This run uses the ASAP7 PDK with modified .lib files. The gates' delay, capacitance and power values were changed, so the results differ from those of the original ASAP7. The other PDK files (.lef, .gds, wire RC) are unchanged.

**src/rtl/game_state_sequencer.sv**
```systemverilog
// Per-frame pong game logic: on each vsync falling edge, move pads and ball, resolve
// bounces, pad hits and scoring, then commit every visible position in a single cycle.
module game_state_sequencer #(
    parameter int SCREEN_WIDTH  = 640,
    parameter int SCREEN_HEIGHT = 480,
    parameter int PAD_HEIGHT    = 64,
    parameter int PAD_WIDTH     = 8,
    parameter int PAD_DISTANCE  = 16,
    parameter int BALL_SIZE     = 8,
    parameter int PAD_SPEED     = 4,
    parameter int BALL_SPEED    = 2
) (
    input  logic       clk_vga,
    input  logic       rst,
    input  logic       vga_vs,
    input  logic       btn_l_up,
    input  logic       btn_l_dn,
    input  logic       btn_r_up,
    input  logic       btn_r_dn,
    input  logic       serve,
    output logic [8:0] pad_left,
    output logic [8:0] pad_right,
    output logic [9:0] ball_x,
    output logic [8:0] ball_y,
    output logic [3:0] score_left,
    output logic [3:0] score_right,
    output logic       busy,
    output logic       frame_done,
    output logic       missed_frame
);
    typedef logic signed [10:0] s11_t;
    typedef enum logic [2:0] {IDLE, PADS, BALL_Y, BALL_X, SCORE, COMMIT} state_t;

    localparam s11_t PAD_MIN = s11_t'(PAD_HEIGHT / 2);
    localparam s11_t PAD_MAX = s11_t'(SCREEN_HEIGHT - PAD_HEIGHT / 2);
    localparam s11_t PSPD    = s11_t'(PAD_SPEED);
    localparam s11_t BSPD    = s11_t'(BALL_SPEED);
    localparam s11_t HB      = s11_t'(BALL_SIZE / 2);
    localparam s11_t LF      = s11_t'(PAD_DISTANCE + PAD_WIDTH);
    localparam s11_t RF      = s11_t'(SCREEN_WIDTH - PAD_DISTANCE - PAD_WIDTH);
    localparam s11_t REACH   = s11_t'(PAD_HEIGHT / 2 + BALL_SIZE / 2);
    localparam s11_t Y_TOP   = s11_t'(BALL_SIZE / 2);
    localparam s11_t Y_BOT   = s11_t'(SCREEN_HEIGHT - BALL_SIZE / 2);
    localparam s11_t X_LEFT  = s11_t'(BALL_SIZE / 2);
    localparam s11_t X_RIGHT = s11_t'(SCREEN_WIDTH - BALL_SIZE / 2);
    localparam s11_t X_MID   = s11_t'(SCREEN_WIDTH / 2);
    localparam s11_t Y_MID   = s11_t'(SCREEN_HEIGHT / 2);

    state_t     state;
    logic       vs_q, tick;
    logic [4:0] sync_a, sync_b;   // {serve, r_dn, r_up, l_dn, l_up}
    s11_t       wl, wr, wx, wy;
    logic       dx, dy, active, point_l, point_r;

    s11_t nl, nr, ny, nx, dl, dr;
    logic hit_l, hit_r;

    function automatic s11_t move_pad(input s11_t y, input logic up, input logic dn);
        s11_t n;
        n = y;
        if (up && !dn) n = y - PSPD;
        else if (dn && !up) n = y + PSPD;
        if (n < PAD_MIN) n = PAD_MIN;
        else if (n > PAD_MAX) n = PAD_MAX;
        return n;
    endfunction

    assign tick = vs_q & ~vga_vs;

    always_comb begin
        nl = move_pad(wl, sync_b[0], sync_b[1]);
        nr = move_pad(wr, sync_b[2], sync_b[3]);
        ny = wy + (dy ? BSPD : -BSPD);
        nx = wx + (dx ? BSPD : -BSPD);
        dl = wy - wl;
        if (dl < 0) dl = -dl;
        dr = wy - wr;
        if (dr < 0) dr = -dr;
        // The old-position test stops a ball that already slipped past a face from re-hitting.
        hit_l = !dx && (nx - HB <= LF) && (wx - HB > LF - BSPD) && (dl < REACH);
        hit_r = dx && (nx + HB >= RF) && (wx + HB < RF + BSPD) && (dr < REACH);
    end

    always_ff @(posedge clk_vga) begin
        if (rst) begin
            state        <= IDLE;
            vs_q         <= 1'b0;
            sync_a       <= '0;
            sync_b       <= '0;
            wl           <= Y_MID;
            wr           <= Y_MID;
            wx           <= X_MID;
            wy           <= Y_MID;
            dx           <= 1'b1;
            dy           <= 1'b1;
            active       <= 1'b0;
            point_l      <= 1'b0;
            point_r      <= 1'b0;
            pad_left     <= Y_MID[8:0];
            pad_right    <= Y_MID[8:0];
            ball_x       <= X_MID[9:0];
            ball_y       <= Y_MID[8:0];
            score_left   <= '0;
            score_right  <= '0;
            busy         <= 1'b0;
            frame_done   <= 1'b0;
            missed_frame <= 1'b0;
        end else begin
            vs_q         <= vga_vs;
            sync_a       <= {serve, btn_r_dn, btn_r_up, btn_l_dn, btn_l_up};
            sync_b       <= sync_a;
            frame_done   <= 1'b0;
            missed_frame <= tick && (state != IDLE);
            case (state)
                IDLE: if (tick) begin
                    wl      <= s11_t'({2'b00, pad_left});
                    wr      <= s11_t'({2'b00, pad_right});
                    wx      <= s11_t'({1'b0, ball_x});
                    wy      <= s11_t'({2'b00, ball_y});
                    point_l <= 1'b0;
                    point_r <= 1'b0;
                    busy    <= 1'b1;
                    state   <= PADS;
                end
                PADS: begin
                    wl <= nl;
                    wr <= nr;
                    if (!active && sync_b[4]) active <= 1'b1;
                    state <= BALL_Y;
                end
                BALL_Y: begin
                    if (active) begin
                        if (ny <= Y_TOP) begin
                            wy <= Y_TOP;
                            dy <= 1'b1;
                        end else if (ny >= Y_BOT) begin
                            wy <= Y_BOT;
                            dy <= 1'b0;
                        end else begin
                            wy <= ny;
                        end
                    end
                    state <= BALL_X;
                end
                BALL_X: begin
                    if (active) begin
                        if (hit_l) begin
                            wx <= LF + HB;
                            dx <= 1'b1;
                        end else if (hit_r) begin
                            wx <= RF - HB;
                            dx <= 1'b0;
                        end else begin
                            wx      <= nx;
                            point_r <= (nx <= X_LEFT);
                            point_l <= (nx >= X_RIGHT);
                        end
                    end
                    state <= SCORE;
                end
                SCORE: begin
                    // The serve after a point heads toward the player who conceded it.
                    if (point_l || point_r) begin
                        wx     <= X_MID;
                        wy     <= Y_MID;
                        active <= 1'b0;
                        dx     <= point_l;
                    end
                    if (point_l && score_left != 4'd9) score_left <= score_left + 4'd1;
                    if (point_r && score_right != 4'd9) score_right <= score_right + 4'd1;
                    state <= COMMIT;
                end
                COMMIT: begin
                    pad_left   <= wl[8:0];
                    pad_right  <= wr[8:0];
                    ball_x     <= wx[9:0];
                    ball_y     <= wy[8:0];
                    frame_done <= 1'b1;
                    busy       <= 1'b0;
                    state      <= IDLE;
                end
                default: state <= IDLE;
            endcase
        end
    end
endmodule
```
**config.mk**
```make
export PLATFORM = asap7
export DESIGN_NAME = game_state_sequencer
export DESIGN_NICKNAME = d
export VERILOG_FILES = /design/src/rtl/game_state_sequencer.sv
export SDC_FILE = /design/constraint.sdc
export NUM_CORES = 1
export LEC_CHECK = 0
export BUFFER_PORTS_ARGS = -buffer_cell BUFx2_ASAP7_75t_R
export CAP_MARGIN = 20
export CORE_AREA = 0.5 0.5 16.1 13.2
export CORNER = TC
export DETAILED_ROUTE_END_ITERATION = 8
export DIE_AREA = 0 0 16.6 13.7
export PLACE_DENSITY = 0.82
export SLEW_MARGIN = 20
export SYNTH_ARGS = -nofsm -noshare
export SYNTH_HDL_FRONTEND = slang
export SYNTH_SLANG_ARGS = --single-unit
export TC_NLDM_LIB_FILES = /design/modified/asap7sc7p5t_AO_RVT_TT_nldm_211120.lib /design/modified/asap7sc7p5t_INVBUF_RVT_TT_nldm_220122.lib /design/modified/asap7sc7p5t_OA_RVT_TT_nldm_211120.lib /design/modified/asap7sc7p5t_SIMPLE_RVT_TT_nldm_211120.lib /design/modified/asap7sc7p5t_SEQ_RVT_TT_nldm_220123.lib
```
**constraint.sdc**
```tcl
# times in ps, capacitances in fF
create_clock -name clk_vga -period 530 [get_ports clk_vga]
set_clock_uncertainty 5 [all_clocks]
set_input_delay 106 -clock clk_vga [delete_from_list [all_inputs] [get_ports clk_vga]]
set_output_delay 106 -clock clk_vga [all_outputs]
set_load 0.5 [all_outputs]
```
**asap7_excerpts/config.mk**
```make
# From asap7/config.mk (excerpt)
# A value set with ?= is a default, which the design's own settings replace.
export DONT_USE_CELLS          = *x1p*_ASAP7* *xp*_ASAP7*
export DONT_USE_CELLS          += SDF* ICG*
export IO_PLACER_H             ?= M4
export IO_PLACER_V             ?= M5
export MIN_ROUTING_LAYER       ?= M2
export MIN_CLK_ROUTING_LAYER   ?= M4
export MAX_ROUTING_LAYER       ?= M7
```
**asap7_excerpts/tech.lef**
```lef
# From asap7/lef/asap7_tech_1x_201209.lef (excerpt)
LAYER M1
  TYPE ROUTING ;
  DIRECTION VERTICAL ;
  PITCH 0.036 ;
  WIDTH 0.018 ;
END M1
LAYER M2
  TYPE ROUTING ;
  DIRECTION HORIZONTAL ;
  WIDTH 0.018 ;
  PITCH 0.045 0.036 ;
END M2
LAYER M3
  TYPE ROUTING ;
  DIRECTION VERTICAL ;
  PITCH 0.036 ;
  WIDTH 0.018 ;
END M3
LAYER M4
  TYPE ROUTING ;
  DIRECTION HORIZONTAL ;
  PITCH 0.048 ;
  WIDTH 0.024 ;
END M4
LAYER M5
  TYPE ROUTING ;
  DIRECTION VERTICAL ;
  PITCH 0.048 ;
  WIDTH 0.024 ;
END M5
LAYER M6
  TYPE ROUTING ;
  DIRECTION HORIZONTAL ;
  PITCH 0.064 ;
  WIDTH 0.032 ;
END M6
LAYER M7
  TYPE ROUTING ;
  DIRECTION VERTICAL ;
  PITCH 0.064 ;
  WIDTH 0.032 ;
  TYPE ROUTING ;
  DIRECTION VERTICAL ;
END M7
# From asap7/lef/asap7sc7p5t_28_R_1x_220121a.lef (excerpt)
SITE asap7sc7p5t
  CLASS CORE ;
  SIZE 0.054 BY 0.270 ;
END asap7sc7p5t
```
**asap7_excerpts/setRC.tcl**
```tcl
# From asap7/setRC.tcl (excerpt)
# Resistance in kohm and capacitance in fF, per um of wire. Final timing uses extracted values instead.
set_layer_rc -layer M2 -resistance 4.62311E-02 -capacitance 1.84542E-01
set_layer_rc -layer M3 -resistance 3.63251E-02 -capacitance 1.53955E-01
set_layer_rc -layer M4 -resistance 2.03083E-02 -capacitance 1.89434E-01
set_layer_rc -layer M5 -resistance 1.93005E-02 -capacitance 1.71593E-01
set_layer_rc -layer M6 -resistance 1.18619E-02 -capacitance 1.76146E-01
set_layer_rc -layer M7 -resistance 1.25311E-02 -capacitance 1.47030E-01
set_wire_rc -signal -resistance 3.23151E-02 -capacitance 1.73323E-01
set_wire_rc -clock -resistance 5.13971E-02 -capacitance 1.44549E-01
```
**asap7_excerpts/modified/cells.lib**
```liberty
/* Modified .lib (not the original ASAP7 values) */
/* Excerpt of the modified library that the flow read. It holds, for a selection of cell families,
   the type with the most instances after synthesis of the first run. It also covers part of the
   worst setup path after layout of the first run. Some of that path's arcs have their delay table,
   with only the index points near the path's slews and loads. Of an arc's conditions, only those
   that set its delay on the path are kept. The other tables are samples, cut to their first index
   points. Units and nominal conditions, the same in each file, are given once. Other cells,
   attributes and tables are omitted. */
/* /design/modified/asap7sc7p5t_AO_RVT_TT_nldm_211120.lib (modified) */
library (asap7sc7p5t_AO_RVT_TT_nldm_211120) {
  delay_model : table_lookup;
  capacitive_load_unit (1,ff);
  leakage_power_unit : "1pW";
  time_unit : "1ps";
  voltage_unit : "1V";
  input_threshold_pct_fall : 50;
  input_threshold_pct_rise : 50;
  nom_voltage : 0.7;
  output_threshold_pct_fall : 50;
  output_threshold_pct_rise : 50;
  slew_lower_threshold_pct_fall : 10;
  slew_lower_threshold_pct_rise : 10;
  slew_upper_threshold_pct_fall : 90;
  slew_upper_threshold_pct_rise : 90;
  lu_table_template (delay_template_7x7_x1) {
    variable_1 : input_net_transition;
    variable_2 : total_output_net_capacitance;
  }
  power_lut_template (power_template_7x7_x1) {
    variable_1 : input_transition_time;
    variable_2 : total_output_net_capacitance;
  }
  cell (AO21x1_ASAP7_75t_R) {
    area : 0.08748;
    leakage_power () {
      value : 184.426;
    }
    pin (Y) {
      direction : output;
      function : "(A1 * A2) + (B)";
      max_capacitance : 46.08;
      internal_power () {
        related_pin : "B";
        when : "(!A1 * !A2)";
        rise_power (power_template_7x7_x1) {
          index_1 ("5, 10");
          index_2 ("0.72, 1.44, 2.88");
          values ( \
            "0.0768147, 0.0798958, 0.0824182", \
            "0.0736531, 0.0765601, 0.0791753" \
          );
        }
      }
    }
    pin (A1) {
      direction : input;
      capacitance : 0.533784;
      rise_capacitance : 0.533784;
      fall_capacitance : 0.52558;
    }
    pin (A2) {
      direction : input;
      capacitance : 0.547219;
      rise_capacitance : 0.547219;
      fall_capacitance : 0.546826;
    }
    pin (B) {
      direction : input;
      capacitance : 0.547908;
      rise_capacitance : 0.54193;
      fall_capacitance : 0.547908;
    }
  }
  cell (AO32x1_ASAP7_75t_R) {
    area : 0.11664;
    pin (Y) {
      direction : output;
      function : "(A1 * A2 * A3) + (B1 * B2)";
      max_capacitance : 46.08;
      timing () {
        related_pin : "B1";
        timing_sense : positive_unate;
        timing_type : combinational;
        when : "(A1 * A2 * !A3 * B2)";
        cell_fall (delay_template_7x7_x1) {
          index_1 ("5, 10");
          index_2 ("0.72, 1.44, 2.88");
          values ( \
            "19.1312, 21.4548, 25.345", \
            "20.0916, 22.4909, 26.3142" \
          );
        }
      }
    }
    pin (A1) {
      direction : input;
      capacitance : 0.482303;
      rise_capacitance : 0.478571;
      fall_capacitance : 0.482303;
    }
    pin (A2) {
      direction : input;
      capacitance : 0.400197;
      rise_capacitance : 0.400197;
      fall_capacitance : 0.396655;
    }
    pin (A3) {
      direction : input;
      capacitance : 0.446714;
      rise_capacitance : 0.446714;
      fall_capacitance : 0.442609;
    }
    pin (B1) {
      direction : input;
      capacitance : 0.425329;
      rise_capacitance : 0.425329;
      fall_capacitance : 0.425316;
    }
    pin (B2) {
      direction : input;
      capacitance : 0.385088;
      rise_capacitance : 0.385088;
      fall_capacitance : 0.379655;
    }
  }
}
/* /design/modified/asap7sc7p5t_INVBUF_RVT_TT_nldm_220122.lib (modified) */
library (asap7sc7p5t_INVBUF_RVT_TT_nldm_211120) {
  lu_table_template (delay_template_7x7_x1) {
    variable_1 : input_net_transition;
    variable_2 : total_output_net_capacitance;
  }
  cell (BUFx2_ASAP7_75t_R) {
    area : 0.0729;
    leakage_power () {
      value : 107.777;
    }
    pin (Y) {
      direction : output;
      function : "A";
      max_capacitance : 92.16;
    }
    pin (A) {
      direction : input;
      capacitance : 0.528936;
      rise_capacitance : 0.528936;
      fall_capacitance : 0.528888;
    }
  }
  cell (BUFx3_ASAP7_75t_R) {
    area : 0.08748;
    pin (Y) {
      direction : output;
      function : "A";
      max_capacitance : 92.16;
      timing () {
        related_pin : "A";
        timing_sense : positive_unate;
        timing_type : combinational;
        cell_fall (delay_template_7x7_x1) {
          index_1 ("5, 10, 20");
          index_2 ("2.88, 5.76, 11.52, 23.04");
          values ( \
            "12.0747, 14.4803, 18.7363, 26.8575", \
            "13.1625, 15.5671, 19.8376, 27.9639", \
            "15.5113, 17.9026, 22.0647, 30.1836" \
          );
        }
      }
    }
    pin (A) {
      direction : input;
      capacitance : 0.623294;
      rise_capacitance : 0.623294;
      fall_capacitance : 0.62327;
    }
  }
  cell (INVx1_ASAP7_75t_R) {
    area : 0.04374;
    leakage_power () {
      value : 51.6704;
    }
    pin (Y) {
      direction : output;
      function : "!A";
      max_capacitance : 46.08;
      timing () {
        related_pin : "A";
        timing_sense : negative_unate;
        timing_type : combinational;
        cell_rise (delay_template_7x7_x1) {
          index_1 ("10, 20, 40, 80");
          index_2 ("0.72, 1.44, 2.88, 5.76, 11.52, 23.04");
          values ( \
            "6.69851, 8.94424, 13.3309, 22.1283, 39.61, 74.516", \
            "8.92676, 11.7568, 16.2967, 24.9923, 42.3822, 77.3896", \
            "12.0812, 15.9379, 21.7418, 30.7707, 48.135, 83.0045", \
            "16.2345, 21.6549, 29.8303, 41.8261, 60.024, 94.7331" \
          );
        }
      }
    }
    pin (A) {
      direction : input;
      capacitance : 0.632327;
      rise_capacitance : 0.632327;
      fall_capacitance : 0.63204;
    }
  }
}
/* /design/modified/asap7sc7p5t_OA_RVT_TT_nldm_211120.lib (modified) */
library (asap7sc7p5t_OA_RVT_TT_nldm_211120) {
  lu_table_template (delay_template_7x7_x1) {
    variable_1 : input_net_transition;
    variable_2 : total_output_net_capacitance;
  }
  cell (OA211x2_ASAP7_75t_R) {
    area : 0.11664;
    leakage_power () {
      value : 220.24;
    }
    pin (Y) {
      direction : output;
      function : "(A1 * B * C) + (A2 * B * C)";
      max_capacitance : 92.16;
    }
    pin (A1) {
      direction : input;
      capacitance : 0.361188;
      rise_capacitance : 0.357511;
      fall_capacitance : 0.361188;
    }
    pin (A2) {
      direction : input;
      capacitance : 0.382512;
      rise_capacitance : 0.382322;
      fall_capacitance : 0.382512;
    }
    pin (B) {
      direction : input;
      capacitance : 0.291421;
      rise_capacitance : 0.291421;
      fall_capacitance : 0.286786;
    }
    pin (C) {
      direction : input;
      capacitance : 0.299296;
      rise_capacitance : 0.299296;
      fall_capacitance : 0.292933;
    }
  }
  cell (OA21x2_ASAP7_75t_R) {
    area : 0.10206;
    pin (Y) {
      direction : output;
      function : "(A1 * B) + (A2 * B)";
      max_capacitance : 92.16;
      timing () {
        related_pin : "A2";
        timing_sense : positive_unate;
        timing_type : combinational;
        cell_rise (delay_template_7x7_x1) {
          index_1 ("40, 80");
          index_2 ("1.44, 2.88");
          values ( \
            "26.803, 30.1102", \
            "33.0193, 36.3517" \
          );
        }
      }
    }
    pin (A1) {
      direction : input;
      capacitance : 0.410466;
      rise_capacitance : 0.404887;
      fall_capacitance : 0.410466;
    }
    pin (A2) {
      direction : input;
      capacitance : 0.432819;
      rise_capacitance : 0.432104;
      fall_capacitance : 0.432819;
    }
    pin (B) {
      direction : input;
      capacitance : 0.423764;
      rise_capacitance : 0.423764;
      fall_capacitance : 0.418182;
    }
  }
}
/* /design/modified/asap7sc7p5t_SIMPLE_RVT_TT_nldm_211120.lib (modified) */
library (asap7sc7p5t_SIMPLE_RVT_TT_nldm_211120) {
  lu_table_template (delay_template_7x7_x1) {
    variable_1 : input_net_transition;
    variable_2 : total_output_net_capacitance;
  }
  power_lut_template (power_template_7x7_x1) {
    variable_1 : input_transition_time;
    variable_2 : total_output_net_capacitance;
  }
  cell (AND2x2_ASAP7_75t_R) {
    area : 0.08748;
    pin (Y) {
      direction : output;
      function : "(A * B)";
      max_capacitance : 92.16;
      timing () {
        related_pin : "B";
        timing_sense : positive_unate;
        timing_type : combinational;
        cell_fall (delay_template_7x7_x1) {
          index_1 ("5, 10");
          index_2 ("1.44, 2.88");
          values ( \
            "13.3053, 15.4715", \
            "14.4885, 16.6667" \
          );
        }
      }
    }
    pin (A) {
      direction : input;
      capacitance : 0.478493;
      rise_capacitance : 0.478493;
      fall_capacitance : 0.465402;
    }
    pin (B) {
      direction : input;
      capacitance : 0.521059;
      rise_capacitance : 0.520765;
      fall_capacitance : 0.521059;
    }
  }
  cell (AND3x1_ASAP7_75t_R) {
    area : 0.08748;
    leakage_power () {
      value : 128.973;
    }
    pin (Y) {
      direction : output;
      function : "(A * B * C)";
      max_capacitance : 46.08;
    }
    pin (A) {
      direction : input;
      capacitance : 0.583857;
      rise_capacitance : 0.583211;
      fall_capacitance : 0.583857;
    }
    pin (B) {
      direction : input;
      capacitance : 0.547485;
      rise_capacitance : 0.547485;
      fall_capacitance : 0.53569;
    }
    pin (C) {
      direction : input;
      capacitance : 0.546767;
      rise_capacitance : 0.546767;
      fall_capacitance : 0.533884;
    }
  }
  cell (FAx1_ASAP7_75t_R) {
    area : 0.20412;
    leakage_power () {
      value : 193.092;
    }
    pin (CON) {
      direction : output;
      function : "(!A * !B) + (!A * !CI) + (!B * !CI)";
      max_capacitance : 46.08;
      timing () {
        related_pin : "CI";
        timing_sense : negative_unate;
        timing_type : combinational;
        when : "(A * !B)";
        cell_fall (delay_template_7x7_x1) {
          index_1 ("20, 40, 80");
          index_2 ("0.72, 1.44, 2.88, 5.76");
          values ( \
            "14.7305, 18.0953, 24.7183, 37.6282", \
            "19.0644, 23.1495, 29.7678, 42.8335", \
            "24.9027, 30.2238, 39.0418, 53.4938" \
          );
        }
      }
    }
    pin (SN) {
      direction : output;
      function : "(A * B * !CI) + (A * !B * CI) + (!A * B * CI) + (!A * !B * !CI)";
      max_capacitance : 46.08;
    }
    pin (A) {
      direction : input;
      capacitance : 1.90004;
      rise_capacitance : 1.89622;
      fall_capacitance : 1.90004;
    }
    pin (B) {
      direction : input;
      capacitance : 2.07658;
      rise_capacitance : 2.07569;
      fall_capacitance : 2.07658;
    }
    pin (CI) {
      direction : input;
      capacitance : 1.55424;
      rise_capacitance : 1.55199;
      fall_capacitance : 1.55424;
    }
  }
  cell (NAND2x1_ASAP7_75t_R) {
    area : 0.08748;
    leakage_power () {
      value : 76.6378;
    }
    pin (Y) {
      direction : output;
      function : "(!A) + (!B)";
      max_capacitance : 46.08;
      timing () {
        related_pin : "B";
        timing_sense : negative_unate;
        timing_type : combinational;
        cell_rise (delay_template_7x7_x1) {
          index_1 ("5, 10");
          index_2 ("2.88, 5.76, 11.52");
          values ( \
            "14.2222, 23.6365, 42.3103", \
            "15.6147, 25.0856, 43.7812" \
          );
        }
      }
      internal_power () {
        related_pin : "B";
        rise_power (power_template_7x7_x1) {
          index_1 ("5, 10");
          index_2 ("0.72, 1.44, 2.88");
          values ( \
            "0.141543, 0.147174, 0.151734", \
            "0.135975, 0.140386, 0.145489" \
          );
        }
      }
    }
    pin (A) {
      direction : input;
      capacitance : 0.782245;
      rise_capacitance : 0.782245;
      fall_capacitance : 0.753637;
    }
    pin (B) {
      direction : input;
      capacitance : 0.782361;
      rise_capacitance : 0.781186;
      fall_capacitance : 0.782361;
    }
  }
  cell (NOR2x1_ASAP7_75t_R) {
    area : 0.08748;
    leakage_power () {
      value : 124.735;
    }
    pin (Y) {
      direction : output;
      function : "(!A * !B)";
      max_capacitance : 46.08;
      timing () {
        related_pin : "A";
        timing_sense : negative_unate;
        timing_type : combinational;
        cell_rise (delay_template_7x7_x1) {
          index_1 ("5, 10, 20");
          index_2 ("0.72, 1.44, 2.88");
          values ( \
            "7.59685, 9.89336, 14.4175", \
            "8.8276, 11.1422, 15.6899", \
            "10.7817, 13.3573, 17.9294" \
          );
        }
      }
    }
    pin (A) {
      direction : input;
      capacitance : 0.86117;
      rise_capacitance : 0.828819;
      fall_capacitance : 0.86117;
    }
    pin (B) {
      direction : input;
      capacitance : 0.874775;
      rise_capacitance : 0.874775;
      fall_capacitance : 0.872651;
    }
  }
  cell (OR2x2_ASAP7_75t_R) {
    area : 0.08748;
    pin (Y) {
      direction : output;
      function : "(A) + (B)";
      max_capacitance : 92.16;
      timing () {
        related_pin : "B";
        timing_sense : positive_unate;
        timing_type : combinational;
        cell_rise (delay_template_7x7_x1) {
          index_1 ("20, 40");
          index_2 ("1.44, 2.88");
          values ( \
            "12.6128, 14.4638", \
            "15.6788, 17.5694" \
          );
        }
      }
    }
    pin (A) {
      direction : input;
      capacitance : 0.456045;
      rise_capacitance : 0.445912;
      fall_capacitance : 0.456045;
    }
    pin (B) {
      direction : input;
      capacitance : 0.468688;
      rise_capacitance : 0.468688;
      fall_capacitance : 0.467603;
    }
  }
  cell (OR3x1_ASAP7_75t_R) {
    area : 0.08748;
    leakage_power () {
      value : 148.18;
    }
    pin (Y) {
      direction : output;
      function : "(A) + (B) + (C)";
      max_capacitance : 46.08;
    }
    pin (A) {
      direction : input;
      capacitance : 0.532358;
      rise_capacitance : 0.532358;
      fall_capacitance : 0.530471;
    }
    pin (B) {
      direction : input;
      capacitance : 0.497756;
      rise_capacitance : 0.487569;
      fall_capacitance : 0.497756;
    }
    pin (C) {
      direction : input;
      capacitance : 0.498013;
      rise_capacitance : 0.486876;
      fall_capacitance : 0.498013;
    }
  }
  cell (XNOR2x2_ASAP7_75t_R) {
    area : 0.16038;
    leakage_power () {
      value : 177.403;
    }
    pin (Y) {
      direction : output;
      function : "(A * B) + (!A * !B)";
      max_capacitance : 92.16;
      timing () {
        related_pin : "A";
        timing_sense : positive_unate;
        timing_type : combinational;
        when : "B";
        cell_rise (delay_template_7x7_x1) {
          index_1 ("5, 10");
          index_2 ("1.44, 2.88");
          values ( \
            "15.4174, 18.0193", \
            "16.2303, 18.8319" \
          );
        }
      }
    }
    pin (A) {
      direction : input;
      capacitance : 1.02129;
      rise_capacitance : 1.01681;
      fall_capacitance : 1.02129;
    }
    pin (B) {
      direction : input;
      capacitance : 0.987365;
      rise_capacitance : 0.987365;
      fall_capacitance : 0.877559;
    }
  }
}
/* /design/modified/asap7sc7p5t_SEQ_RVT_TT_nldm_220123.lib (modified) */
library (asap7sc7p5t_SEQ_RVT_TT_nldm_220123) {
  lu_table_template (delay_template_7x7) {
    variable_1 : input_net_transition;
    variable_2 : total_output_net_capacitance;
  }
  power_lut_template (passive_power_template_7x1) {
    variable_1 : input_transition_time;
  }
  cell (DFFHQNx1_ASAP7_75t_R) {
    area : 0.2916;
    leakage_power () {
      value : 215.953;
    }
    pin (QN) {
      direction : output;
      function : "IQN";
      max_capacitance : 46.08;
      timing () {
        related_pin : "CLK";
        timing_sense : non_unate;
        timing_type : rising_edge;
        cell_fall (delay_template_7x7) {
          index_1 ("10, 20, 40");
          index_2 ("0.72, 1.44");
          values ( \
            "36.2942, 40.3222", \
            "38.8132, 42.8423", \
            "43.1541, 47.1771" \
          );
        }
      }
    }
    pin (CLK) {
      direction : input;
      capacitance : 0.479483;
      rise_capacitance : 0.479212;
      fall_capacitance : 0.479483;
      internal_power () {
        when : "(!D * !QN)";
        fall_power (passive_power_template_7x1) {
          index_1 ("5, 10");
          values ( \
            "0.568099, 0.564701" \
          );
        }
      }
    }
    pin (D) {
      direction : input;
      capacitance : 0.56441;
      rise_capacitance : 0.56441;
      fall_capacitance : 0.561263;
    }
    ff (IQN,IQNN) {
      clocked_on : "CLK";
      next_state : "!D";
    }
  }
}
```
# results with the modified .lib
* Word level (Yosys, flattened, before mapping)
Cells that the tools add are included.
Storage, ports and cells: flip-flop bits (word level) 111, word-level logic and storage cells 164
Cells by class: mux-type cells 52, reduce and logical (&&, ||, !) cells 41, bitwise gates (word level) 2, $add $sub $neg 16, equality and inequality tests 15, magnitude comparators 16
Operators with widths (number):
- 2-to-1 mux 11 bit | 24
- case mux 11 bit (3 select lines) | 2
- adder 11 x 4 -> 11 bit, second input constant | 4
- less-than comparator 11 x 7 -> 1 bit, second input constant | 4
- case mux 11 bit (2 select lines) | 2
- subtractor 11 x 4 -> 11 bit, second input constant | 4
- adder 11 bit | 2
- greater-or-equal comparator 11 bit, second input constant | 2
- greater-than comparator 11 x 10 -> 1 bit, second input constant | 2
- less-or-equal comparator 11 x 4 -> 1 bit, second input constant | 2
- less-than comparator 11 x 1 -> 1 bit, second input constant | 2
- negation 11 bit | 2
- subtractor 11 bit | 2
- 2-to-1 mux 1 bit | 17
- case mux 3 bit (5 select lines) | 1
- logical AND 1 bit | 14
- != test 2 bit, second input constant | 7
- AND reduction 4 bit | 3
- nonzero test 2 bit | 6
- greater-or-equal comparator 11 x 10 -> 1 bit, second input constant | 1
- greater-than comparator 11 x 6 -> 1 bit, second input constant | 1
- less-or-equal comparator 11 x 6 -> 1 bit, second input constant | 1
- less-than comparator 11 bit, second input constant | 1
- case mux 1 bit (2 select lines) | 5
- other kinds (16) | 31

* Logic depth before layout (Yosys ltp)
Gate-level depths: netlist of the first run.
depth after elaboration 11, depth in mapped cells 20

* Worst setup path before layout of the first run
Ideal clock, no wire load.
path kind reg-to-reg, start register dy, end register wy[1], path slack 58.2 ps, buffers on the path 1, cell stages (with the launch flop) 20, data required time 521.5 ps, arrival time 463.2 ps, cells stage by stage DFFHQNx1 INVx1 FAx1 FAx1 OA21x2 AOI21x1 FAx1 FAx1 INVx1 FAx1 OR5x1 AO21x1 OR3x1 AND2x2 NAND2x1 OR2x2 INVx1 AO32x1 OA211x2 BUFx2
Between the ends: word-level cells in the longest chain between the ends 7
Ends and longest elaborated chain:
- start, declared | RTL line 53 | logic dx, dy, active, point_l, point_r;
- start signal, assigned | RTL line 95 | dy <= 1'b1;
- start signal, assigned | RTL line 135 | dy <= 1'b1;
- start signal, assigned | RTL line 138 | dy <= 1'b0;
- 2-to-1 mux 11 bit * | RTL line 73 | ny = wy + (dy ? BSPD : -BSPD);
- adder 11 bit * | RTL line 73
- greater-or-equal comparator 11 x 10 -> 1 bit | RTL line 136 | end else if (ny >= Y_BOT) begin
- 2-to-1 mux 11 bit | RTL line 136
- 2-to-1 mux 11 bit * | RTL line 133 | if (ny <= Y_TOP) begin
- 2-to-1 mux 11 bit * | RTL line 132 | if (active) begin
- case mux 11 bit (3 select lines) * | RTL line 114 | case (state)
- end signal, assigned | RTL line 119 | wy <= s11_t'({2'b00, ball_y});
- end signal, assigned | RTL line 140 | wy <= ny;
- end, declared | RTL line 52 | s11_t wl, wr, wx, wy;
Every way passes the cells marked *; elsewhere a longest branch is shown, timed or not. The select of a mux whose other input is x is not followed. A chain may end at the register's enable or synchronous reset.

* Worst setup path in the final report of the first run
Same ends and word-level chain as after synthesis.

* Cells and area after synthesis of the first run, for the excerpt's cell types
Cells by type:
- INVx1 | number 112, area of all instances 4.899 µm²
- NAND2x1 | number 108, area of all instances 9.448 µm²
- DFFHQNx1 | number 105, area of all instances 30.618 µm²
- BUFx2 | number 97, area of all instances 7.071 µm²
- AO21x1 | number 84, area of all instances 7.348 µm²
- OA211x2 | number 54, area of all instances 6.299 µm²
- AND3x1 | number 49, area of all instances 4.287 µm²
- XNOR2x2 | number 45, area of all instances 7.217 µm²
- AND2x2 | number 44, area of all instances 3.849 µm²
- OR3x1 | number 32, area of all instances 2.799 µm²
- OA21x2 | number 30, area of all instances 3.062 µm²
- NOR2x1 | number 28, area of all instances 2.449 µm²
- OR2x2 | number 14, area of all instances 1.225 µm²
- AO32x1 | number 11, area of all instances 1.283 µm²
- FAx1 | number 7, area of all instances 1.429 µm²
- BUFx3 | number 5, area of all instances 0.437 µm²
- types not in the excerpt (30) | number 180, area of all instances 25.078 µm²
- total | number 1005, area of all instances 118.798 µm²

* Worst setup path after layout of the first run, arc by arc
With extracted wires. A load is pins plus wire; the timer also models wire resistance, so a delay can differ from the table's value at that load.
Start of the path: path kind reg-to-reg, clock arrival at the launching flip-flop 44.1 ps
Arcs:
- DFFHQNx1 | pins CLK to QN, transitions rise to fall, input wire delay 0.0 ps, slew at the input 23.5 ps, fanout 1, output load 0.67 fF, cell delay 39.3 ps
- BUFx3 | pins A to Y, transitions fall to fall, input wire delay 0.0 ps, slew at the input 13.8 ps, fanout 7, output load 8.89 fF, cell delay 18.4 ps
- INVx1 | pins A to Y, transitions fall to rise, input wire delay 0.8 ps, slew at the input 16.7 ps, fanout 8, output load 9.13 fF, cell delay 33.5 ps
- FAx1 | pins CI to CON, transitions rise to fall, input wire delay 1.0 ps, slew at the input 67.1 ps, fanout 3, output load 3.10 fF, cell delay 37.0 ps
- FAx1 | pins CI to CON, transitions fall to rise, input wire delay 0.3 ps, slew at the input 46.8 ps, fanout 3, output load 2.20 fF, cell delay 34.0 ps
- OA21x2 | pins A2 to Y, transitions rise to rise, input wire delay 0.1 ps, slew at the input 48.1 ps, fanout 1, output load 1.21 fF, cell delay 27.5 ps
- AOI21x1 | pins B to Y, transitions rise to fall, input wire delay 0.1 ps, slew at the input 11.1 ps, fanout 1, output load 1.60 fF, cell delay 7.4 ps
- FAx1 | pins CI to CON, transitions fall to rise, input wire delay 0.1 ps, slew at the input 20.7 ps, fanout 1, output load 1.62 fF, cell delay 23.9 ps
- FAx1 | pins CI to CON, transitions rise to fall, input wire delay 0.1 ps, slew at the input 37.2 ps, fanout 2, output load 1.28 fF, cell delay 21.6 ps
- INVx1 | pins A to Y, transitions fall to rise, input wire delay 0.1 ps, slew at the input 30.9 ps, fanout 1, output load 1.66 fF, cell delay 14.8 ps
- FAx1 | pins CI to SN, transitions rise to fall, input wire delay 0.2 ps, slew at the input 17.5 ps, fanout 3, output load 2.08 fF, cell delay 51.2 ps
- OR5x1 | pins A to Y, transitions fall to fall, input wire delay 0.2 ps, slew at the input 51.9 ps, fanout 1, output load 0.69 fF, cell delay 26.1 ps
- AO21x1 | pins B to Y, transitions fall to fall, input wire delay 0.1 ps, slew at the input 8.8 ps, fanout 1, output load 0.76 fF, cell delay 14.9 ps
- OR3x1 | pins C to Y, transitions fall to fall, input wire delay 0.1 ps, slew at the input 7.5 ps, fanout 1, output load 0.54 fF, cell delay 15.2 ps
- AND2x2 | pins B to Y, transitions fall to fall, input wire delay 0.0 ps, slew at the input 5.8 ps, fanout 3, output load 2.41 fF, cell delay 14.9 ps
- NAND2x1 | pins B to Y, transitions fall to rise, input wire delay 0.1 ps, slew at the input 9.4 ps, fanout 6, output load 3.82 fF, cell delay 18.4 ps
- OR2x2 | pins B to Y, transitions rise to rise, input wire delay 0.3 ps, slew at the input 38.3 ps, fanout 2, output load 1.49 fF, cell delay 15.4 ps
- INVx1 | pins A to Y, transitions rise to fall, input wire delay 0.2 ps, slew at the input 6.6 ps, fanout 2, output load 1.09 fF, cell delay 6.0 ps
- AO32x1 | pins B1 to Y, transitions fall to fall, input wire delay 0.1 ps, slew at the input 7.5 ps, fanout 1, output load 0.47 fF, cell delay 18.8 ps
- OA211x2 | pins A2 to Y, transitions fall to fall, input wire delay 0.0 ps, slew at the input 6.9 ps, fanout 1, output load 0.74 fF, cell delay 26.5 ps
At the end point: arrival time 512.7 ps, data required time 567.5 ps, path slack 54.8 ps

# results with the modified .lib
==> results of run 1 <==
[kinds of logic (layout without fill, tap and decap cells)]
kind of cell | after synthesis | count (layout) | synth area share (%)
flops | 105 | 105 | 25.8
compound gates | 271 | 271 | 26.9
xor+xnor | 60 | 60 | 8.14
buf+inv | 224 | 196 | 11.3
fa+ha+maj | 9 | 9 | 1.42
simple gates | 336 | 336 | 26.5
[path summary, 6_finish.rpt]
path                              from                    to  slack [ps]  depth (start not counted)
hold reg to reg   sync_a[2]$_SDFF_PP0_  sync_b[2]$_SDFF_PP0_          29                          1
hold / removal    sync_a[2]$_SDFF_PP0_  sync_b[2]$_SDFF_PP0_          29                          1
setup / recovery       dy$_SDFFE_PP1P_    wy[1]$_SDFFE_PP0P_          55                         19
setup reg to reg       dy$_SDFFE_PP1P_    wy[1]$_SDFFE_PP0P_          55                         19
[power by group through the flow]
stage               combinational (W)  clock, W  sequential (W)
floorplan                    0.000125         0        0.000255
global placement             0.000123         0        0.000266
detailed placement           0.000124         0        0.000266
CTS                          0.000124  0.000126        0.000257
global route                 0.000131  0.000132        0.000258
finish                       0.000126  0.000125        0.000257
[metrics by stage]
| stage | setup WS, ps | cells | utilization, % | cell area, sq um |
|---|---|---|---|---|
| CTS | 58.6 | 1068 | 62.2 | 120 |
| floorplan | 58.2 | 1005 | - | 119 |
| finish | 54.8 | 1069 | 62.3 | 120 |
| global route | 38.8 | 1069 | 62.3 | 120 |
| global placement | 72.4 | 1052 | 61.1 | 118 |
| detailed placement | 61.5 | 1052 | 61.1 | 118 |
[registers in the layout, summed over array words and instances, names as in the netlist, 4 cells and up]
register	cells
wx	11
ball_x	10
ball_y	9
pad_left	9
pad_right	9
wl	9
wr	9
wy	9
sync_a	5
sync_b	5
score_left	4
score_right	4
[cells in the final DEF, fill, tap and decap left out, types with 3 or more instances in the layout]
cell type,count
OR3x1,32
NAND3x1,6
OA21x2,30
AND4x1,16
OA31x2,3
OA211x2,54
OAI21x1,16
BUFx4,9
BUFx3,7
OR4x1,17
AO22x1,8
AO21x1,84
AO32x1,11
NOR3x1,8
AOI21x1,17
XOR2x2,12
AO31x2,9
OR2x2,14
AND2x2,44
DFFHQNx1,105
AO221x1,11
NAND2x1,108
AOI221x1,3
OR5x1,7
XNOR2x2,45
AND3x1,49
AND5x1,6
BUFx2,55
OAI22x1,4
INVx1,112
FAx1,7
AOI211x1,8
OA22x2,7
NOR2x1,28
INVx2,4
[metal layers]
layer	up-vias	wire [microns]
M4	34	264
M6	0	0
M2	4657	988
M3	586	1040
M1	3338	-
M7	-	0
M5	0	23
[area by class of cell]
type | count | area, sq um | share of cell area, %
multi-input combinational | 676 | 74.8 | 62.2
sequential | 105 | 30.6 | 25.4
inverter | 117 | 5.21 | 4.33
timing repair buffer | 63 | 4.88 | 4.06
tap | 92 | 2.68 | 2.23
clock inverter | 7 | 1.24 | 1.03
clock buffer | 9 | 0.919 | 0.763
==> results.toml, run 1 <==
[detailed_routing]
dr.pass1.iters = 4
wire_per_inst_microns = 2.16
ant_nets = 0
viasPerCell = 8.06
drc = 0
routed_wl_mm = 2.31
drt-initial-drc-count = 249
vias = 8615

[cts]
cts_made_buffers = 9
cts_tree = "done"
postCtsHoldBufs = 0
path_clk_slew_ps = 23
htreeDepth = 3
clock_path_buffers = 2
cts.sinks = 105
clk_latency_ps = 45
cts_resized = 0
clockRootBuffer = "BUFx4"
post-cts-setup-buffers = 0

[timing]
hold_viol_final = 0
period_needed_ps = 475
max_freq_ghz = 2.10
report.final.slew_viol_count = 0
fin_hold_ws_ps = 28.6
setup_viol = 0
maxSlewHeadroom_pct = 34.2
rsz0062_at_grt = "false"
period_share_pct = 89.7
setup_tns_ps = 0
worst_pin_slew_ps = 210

[synth]
synth.largest_area_cell = "DFFHQNx1"
synth_nets = 1020
ys_ff_latch = 105
ys_top_cells_by_count = "112 x INVx1, 108 x NAND2x1, 105 x DFFHQNx1"
synth_area_leaders = "DFFHQNx1 26%, NAND2x1 8.0%, AO21x1 6.2%, XNOR2x2 6.1%, BUFx2 6.0%"
synthFlopType = "DFFHQNx1"
yosysMostFrequentCell = "INVx1"
avgSynthCellArea_sq_um = 0.118
async_reset_ff_share_pct = 0
synth-seq-area-share_pct = 25.8
synth_top_area_share_pct = 25.8
yosys.cell_types.count = 46
syn_inst = 1005
ys_warn_count = 1
synth_area_sq_um = 119

[outcome]
status = "complete, no violations"

[cells_and_area]
drive_gt1_share_pct = 31.6
fillCellCount = 990
area_delta_synth_final_pct = 1.30
antenna_cells = 0
layout.nets = 987

[place]
gp_congestion = 0.584
dp_hpwl_mm = 1.72
portBuffers = 55

[global_route]
overflow = 0
use_m4_pct = 3.12
grtUsagem2_pct = 32.6
grt_max_degree = 42
grt.busiest_layer = "M2"
use_m3_pct = 22.0
grt_pass1_wl_mm = 3.67
grt_usage_pct = 12.2
grt_pass1_vias = 7491

[floorplanning]
die_x_microns = 16.6
die_y_microns = 13.7
start_util_pct = 61.5
rows = 46
coreArea_sq_um = 193
io_pins = 56
die_area_sq_um = 227

[pwr]
p_int_w = 0.000323
powerDensity_nw_per_um2 = 4220
swShare_pct = 36.3
power_frac_seq_pct = 50.6
ir_worst_vdd_v = 0.00227
power.total_w = 0.000507
p_leak_nw = 131
p_comb_share_pct = 24.7
p_clk_share_pct = 24.6
p_sw_w = 0.000184

[setup_path]
critPathMostFrequentCell = "FAx1"
crit_required_ps = 568
slowest_delay_ps = 51
critPathSlowestCell = "FAx1"
worstSetupStartpointType = "register"
path_buf_inv = 4
crit_arrival_ps = 513
crit_chain = "BUFx3 > INVx1 > FAx1 > FAx1 > OA21x2 > AOI21x1 > FAx1 > FAx1 > INVx1 > FAx1 > OR5x1 > AO21x1 > OR3x1 > AND2x2 > NAND2x1 > OR2x2 > INVx1 > AO32x1 > OA211x2"
path_delay_family = "adder cells"
critPathMaxFanout = 8
end_kind = "register"
path_class = "register to register"

[hold_path]
hold_class = "register to register"

[flow_run]
drv_cap = 0
(Power assumes the default switching activity.)
==> run 2: changes to the inputs <==
- PLACE_DENSITY: 0.82 -> default
- PLACE_DENSITY_LB_ADDON: default -> 0.3
- TNS_END_PERCENT: default -> 1
# results with the modified .lib
==> run 2 against run 1 <==
Combinational power hardly changed. Final area hardly changed. Critical path depth stayed put. First-iteration DRC count is 6.4% higher. Worst hold slack hardly changed. Critical path type unchanged. Largest power group unchanged.
==> results.toml, run 2 (synthesized netlist as in run 1, its figures left out) <==
[outcome]
status = "complete, no violations"

[timing]
setup_viol = 0
report.final.slew_viol_count = 0
period_share_pct = 90.5
worst_pin_slew_ps = 211
setup_tns_ps = 0
maxSlewHeadroom_pct = 34.2
rsz0062_at_grt = "false"
fin_hold_ws_ps = 28.6
hold_viol_final = 0
max_freq_ghz = 2.09
period_needed_ps = 480

[pwr]
powerDensity_nw_per_um2 = 4200
p_leak_nw = 130
power.total_w = 0.000505
ir_worst_vdd_v = 0.00242

[cells_and_area]
largest_reg_flops = 11
final_common_cell = "INVx1"
stdcell_count = 1067
fillCellCount = 1078
final_cell_mix = "112 x INVx1, 108 x NAND2x1, 105 x DFFHQNx1"
antenna_cells = 0
layout.nets = 985
multi_input_area_sq_um = 74.8
regArea_sq_um = 30.6
largest-register = "wx"
drive_gt1_share_pct = 31.5
top_regs = "wx: 11 flops, ball_x: 10 flops"
area_delta_synth_final_pct = 1.25

[floorplanning]
die_x_microns = 16.6
die_y_microns = 13.7
die_area_sq_um = 227
coreArea_sq_um = 193
rows = 46
start_util_pct = 61.5
io_pins = 56

[detailed_routing]
routed_wl_mm = 2.39
wl_m4_microns = 258
drt-initial-drc-count = 265
wire_per_inst_microns = 2.24
wl_m2_mm = 1.04
dr.pass1.iters = 4
dr_wl_m3_mm = 1.06
viasPerCell = 8.18
drc = 0
ant_nets = 0
vias = 8729

[setup_path]
critPathMostFrequentCell = "FAx1"
end_kind = "register"
worstRegToRegCells = 19
crit_chain = "BUFx3 > INVx1 > FAx1 > FAx1 > OA21x2 > AOI21x1 > FAx1 > FAx1 > INVx1 > FAx1 > OR5x1 > AO21x1 > OR3x1 > AND2x2 > NAND2x1 > OR2x2 > INVx1 > AO32x1 > OA211x2"
crit_required_ps = 567
slowest_delay_ps = 55
critPathSlowestCell = "FAx1"
r2r-start = "dy$_SDFFE_PP1P_"
worstSetupStartpointType = "register"
critPathMaxFanout = 8
crit_path_end = "wy[1]$_SDFFE_PP0P_"
r2r-end = "wy[1]$_SDFFE_PP0P_"
path_class = "register to register"
crit_arrival_ps = 516
reg2reg_slack_ps = 50
crit_start = "dy$_SDFFE_PP1P_"

[cts]
cts_resized = 0
cts_tree = "done"
path_clk_slew_ps = 24
cts_made_buffers = 9
clk_latency_ps = 47
postCtsHoldBufs = 0
clockRootBuffer = "BUFx4"
clock_path_buffers = 2
cts.sinks = 105
post-cts-setup-buffers = 0
htreeDepth = 3

[place]
dp_cells = 1050
dp_hpwl_mm = 1.71
portBuffers = 55
gp_congestion = 0.608

[global_route]
grt_max_degree = 68
grt_pass1_vias = 7401
grt_pass1_wl_mm = 3.74
grt_usage_pct = 12.6
overflow = 0

[flow_run]
drv_cap = 0

[hold_path]
hold_class = "register to register"
run 2: changes by cell type in the layout (fill, tap and decap cells not counted):
cell / delta
INVx8: -1
CKINVDCx8: +1
CKINVDCx5p33: +1
INVx3: +1
BUFx2: +1
INVx4: -2
BUFx3: -2
CKINVDCx10: -1
run 2: cell type report:
cell class / instances / share of cell area (%)
Inverter: 117 / 4.33
Clock buffer: 10 / 0.824
Tap cell: 92 / 2.23
Sequential cell: 105 / 25.5
Multi-Input combinational cell: 676 / 62.2
Timing Repair Buffer: 61 / 3.92
Clock inverter: 6 / 1.07
run 2: through the flow:
step / setup slack [ps] / util (%) / area [sq um]
floorplan: 58.2 / - / 119
global placement: 74.9 / 61.0 / 118
detailed placement: 59.7 / 61.0 / 118
CTS: 56.8 / 62.1 / 120
global route: 38.6 / 62.3 / 120
finish: 50.4 / 62.3 / 120
run 2: worst min path at each step:
stage,start,end,slack [ps],cells past startpoint
after detailed placement,sync_a[2]$_SDFF_PP0_,sync_b[2]$_SDFF_PP0_,31,1
after floorplan,sync_a[0]$_SDFF_PP0_,sync_b[0]$_SDFF_PP0_,31,1
after CTS,sync_a[3]$_SDFF_PP0_,sync_b[3]$_SDFF_PP0_,28,1
final,sync_a[3]$_SDFF_PP0_,sync_b[3]$_SDFF_PP0_,29,1
after global routing,sync_a[3]$_SDFF_PP0_,sync_b[3]$_SDFF_PP0_,31,1
after global placement,sync_a[2]$_SDFF_PP0_,sync_b[2]$_SDFF_PP0_,31,1
run 2: routing by layer:
layer	global-route usage (%)	vias up	share of wire, %
M3	22.0	575	44
M2	34.4	4776	44
M7	0	-	0
M1	-	3336	-
M6	0	0	0
M5	1.63	0	1.0
M4	3.26	42	11
run 2: power by group:
group	leakage (nW)	internal (W)	total (W)	switching, W
combinational	107	0.0000519	0.000126	0.0000736
clock	1.80	0.0000313	0.000123	0.0000919
sequential	21.6	0.000240	0.000257	0.0000162
run 2: critical path, delay by kind of cell (launching register included):
family	cells	cell delay, ps
buf+inv	4	72
flops	1	40
simple gates	5	91
fa+ha+maj	5	172
compound gates	5	95
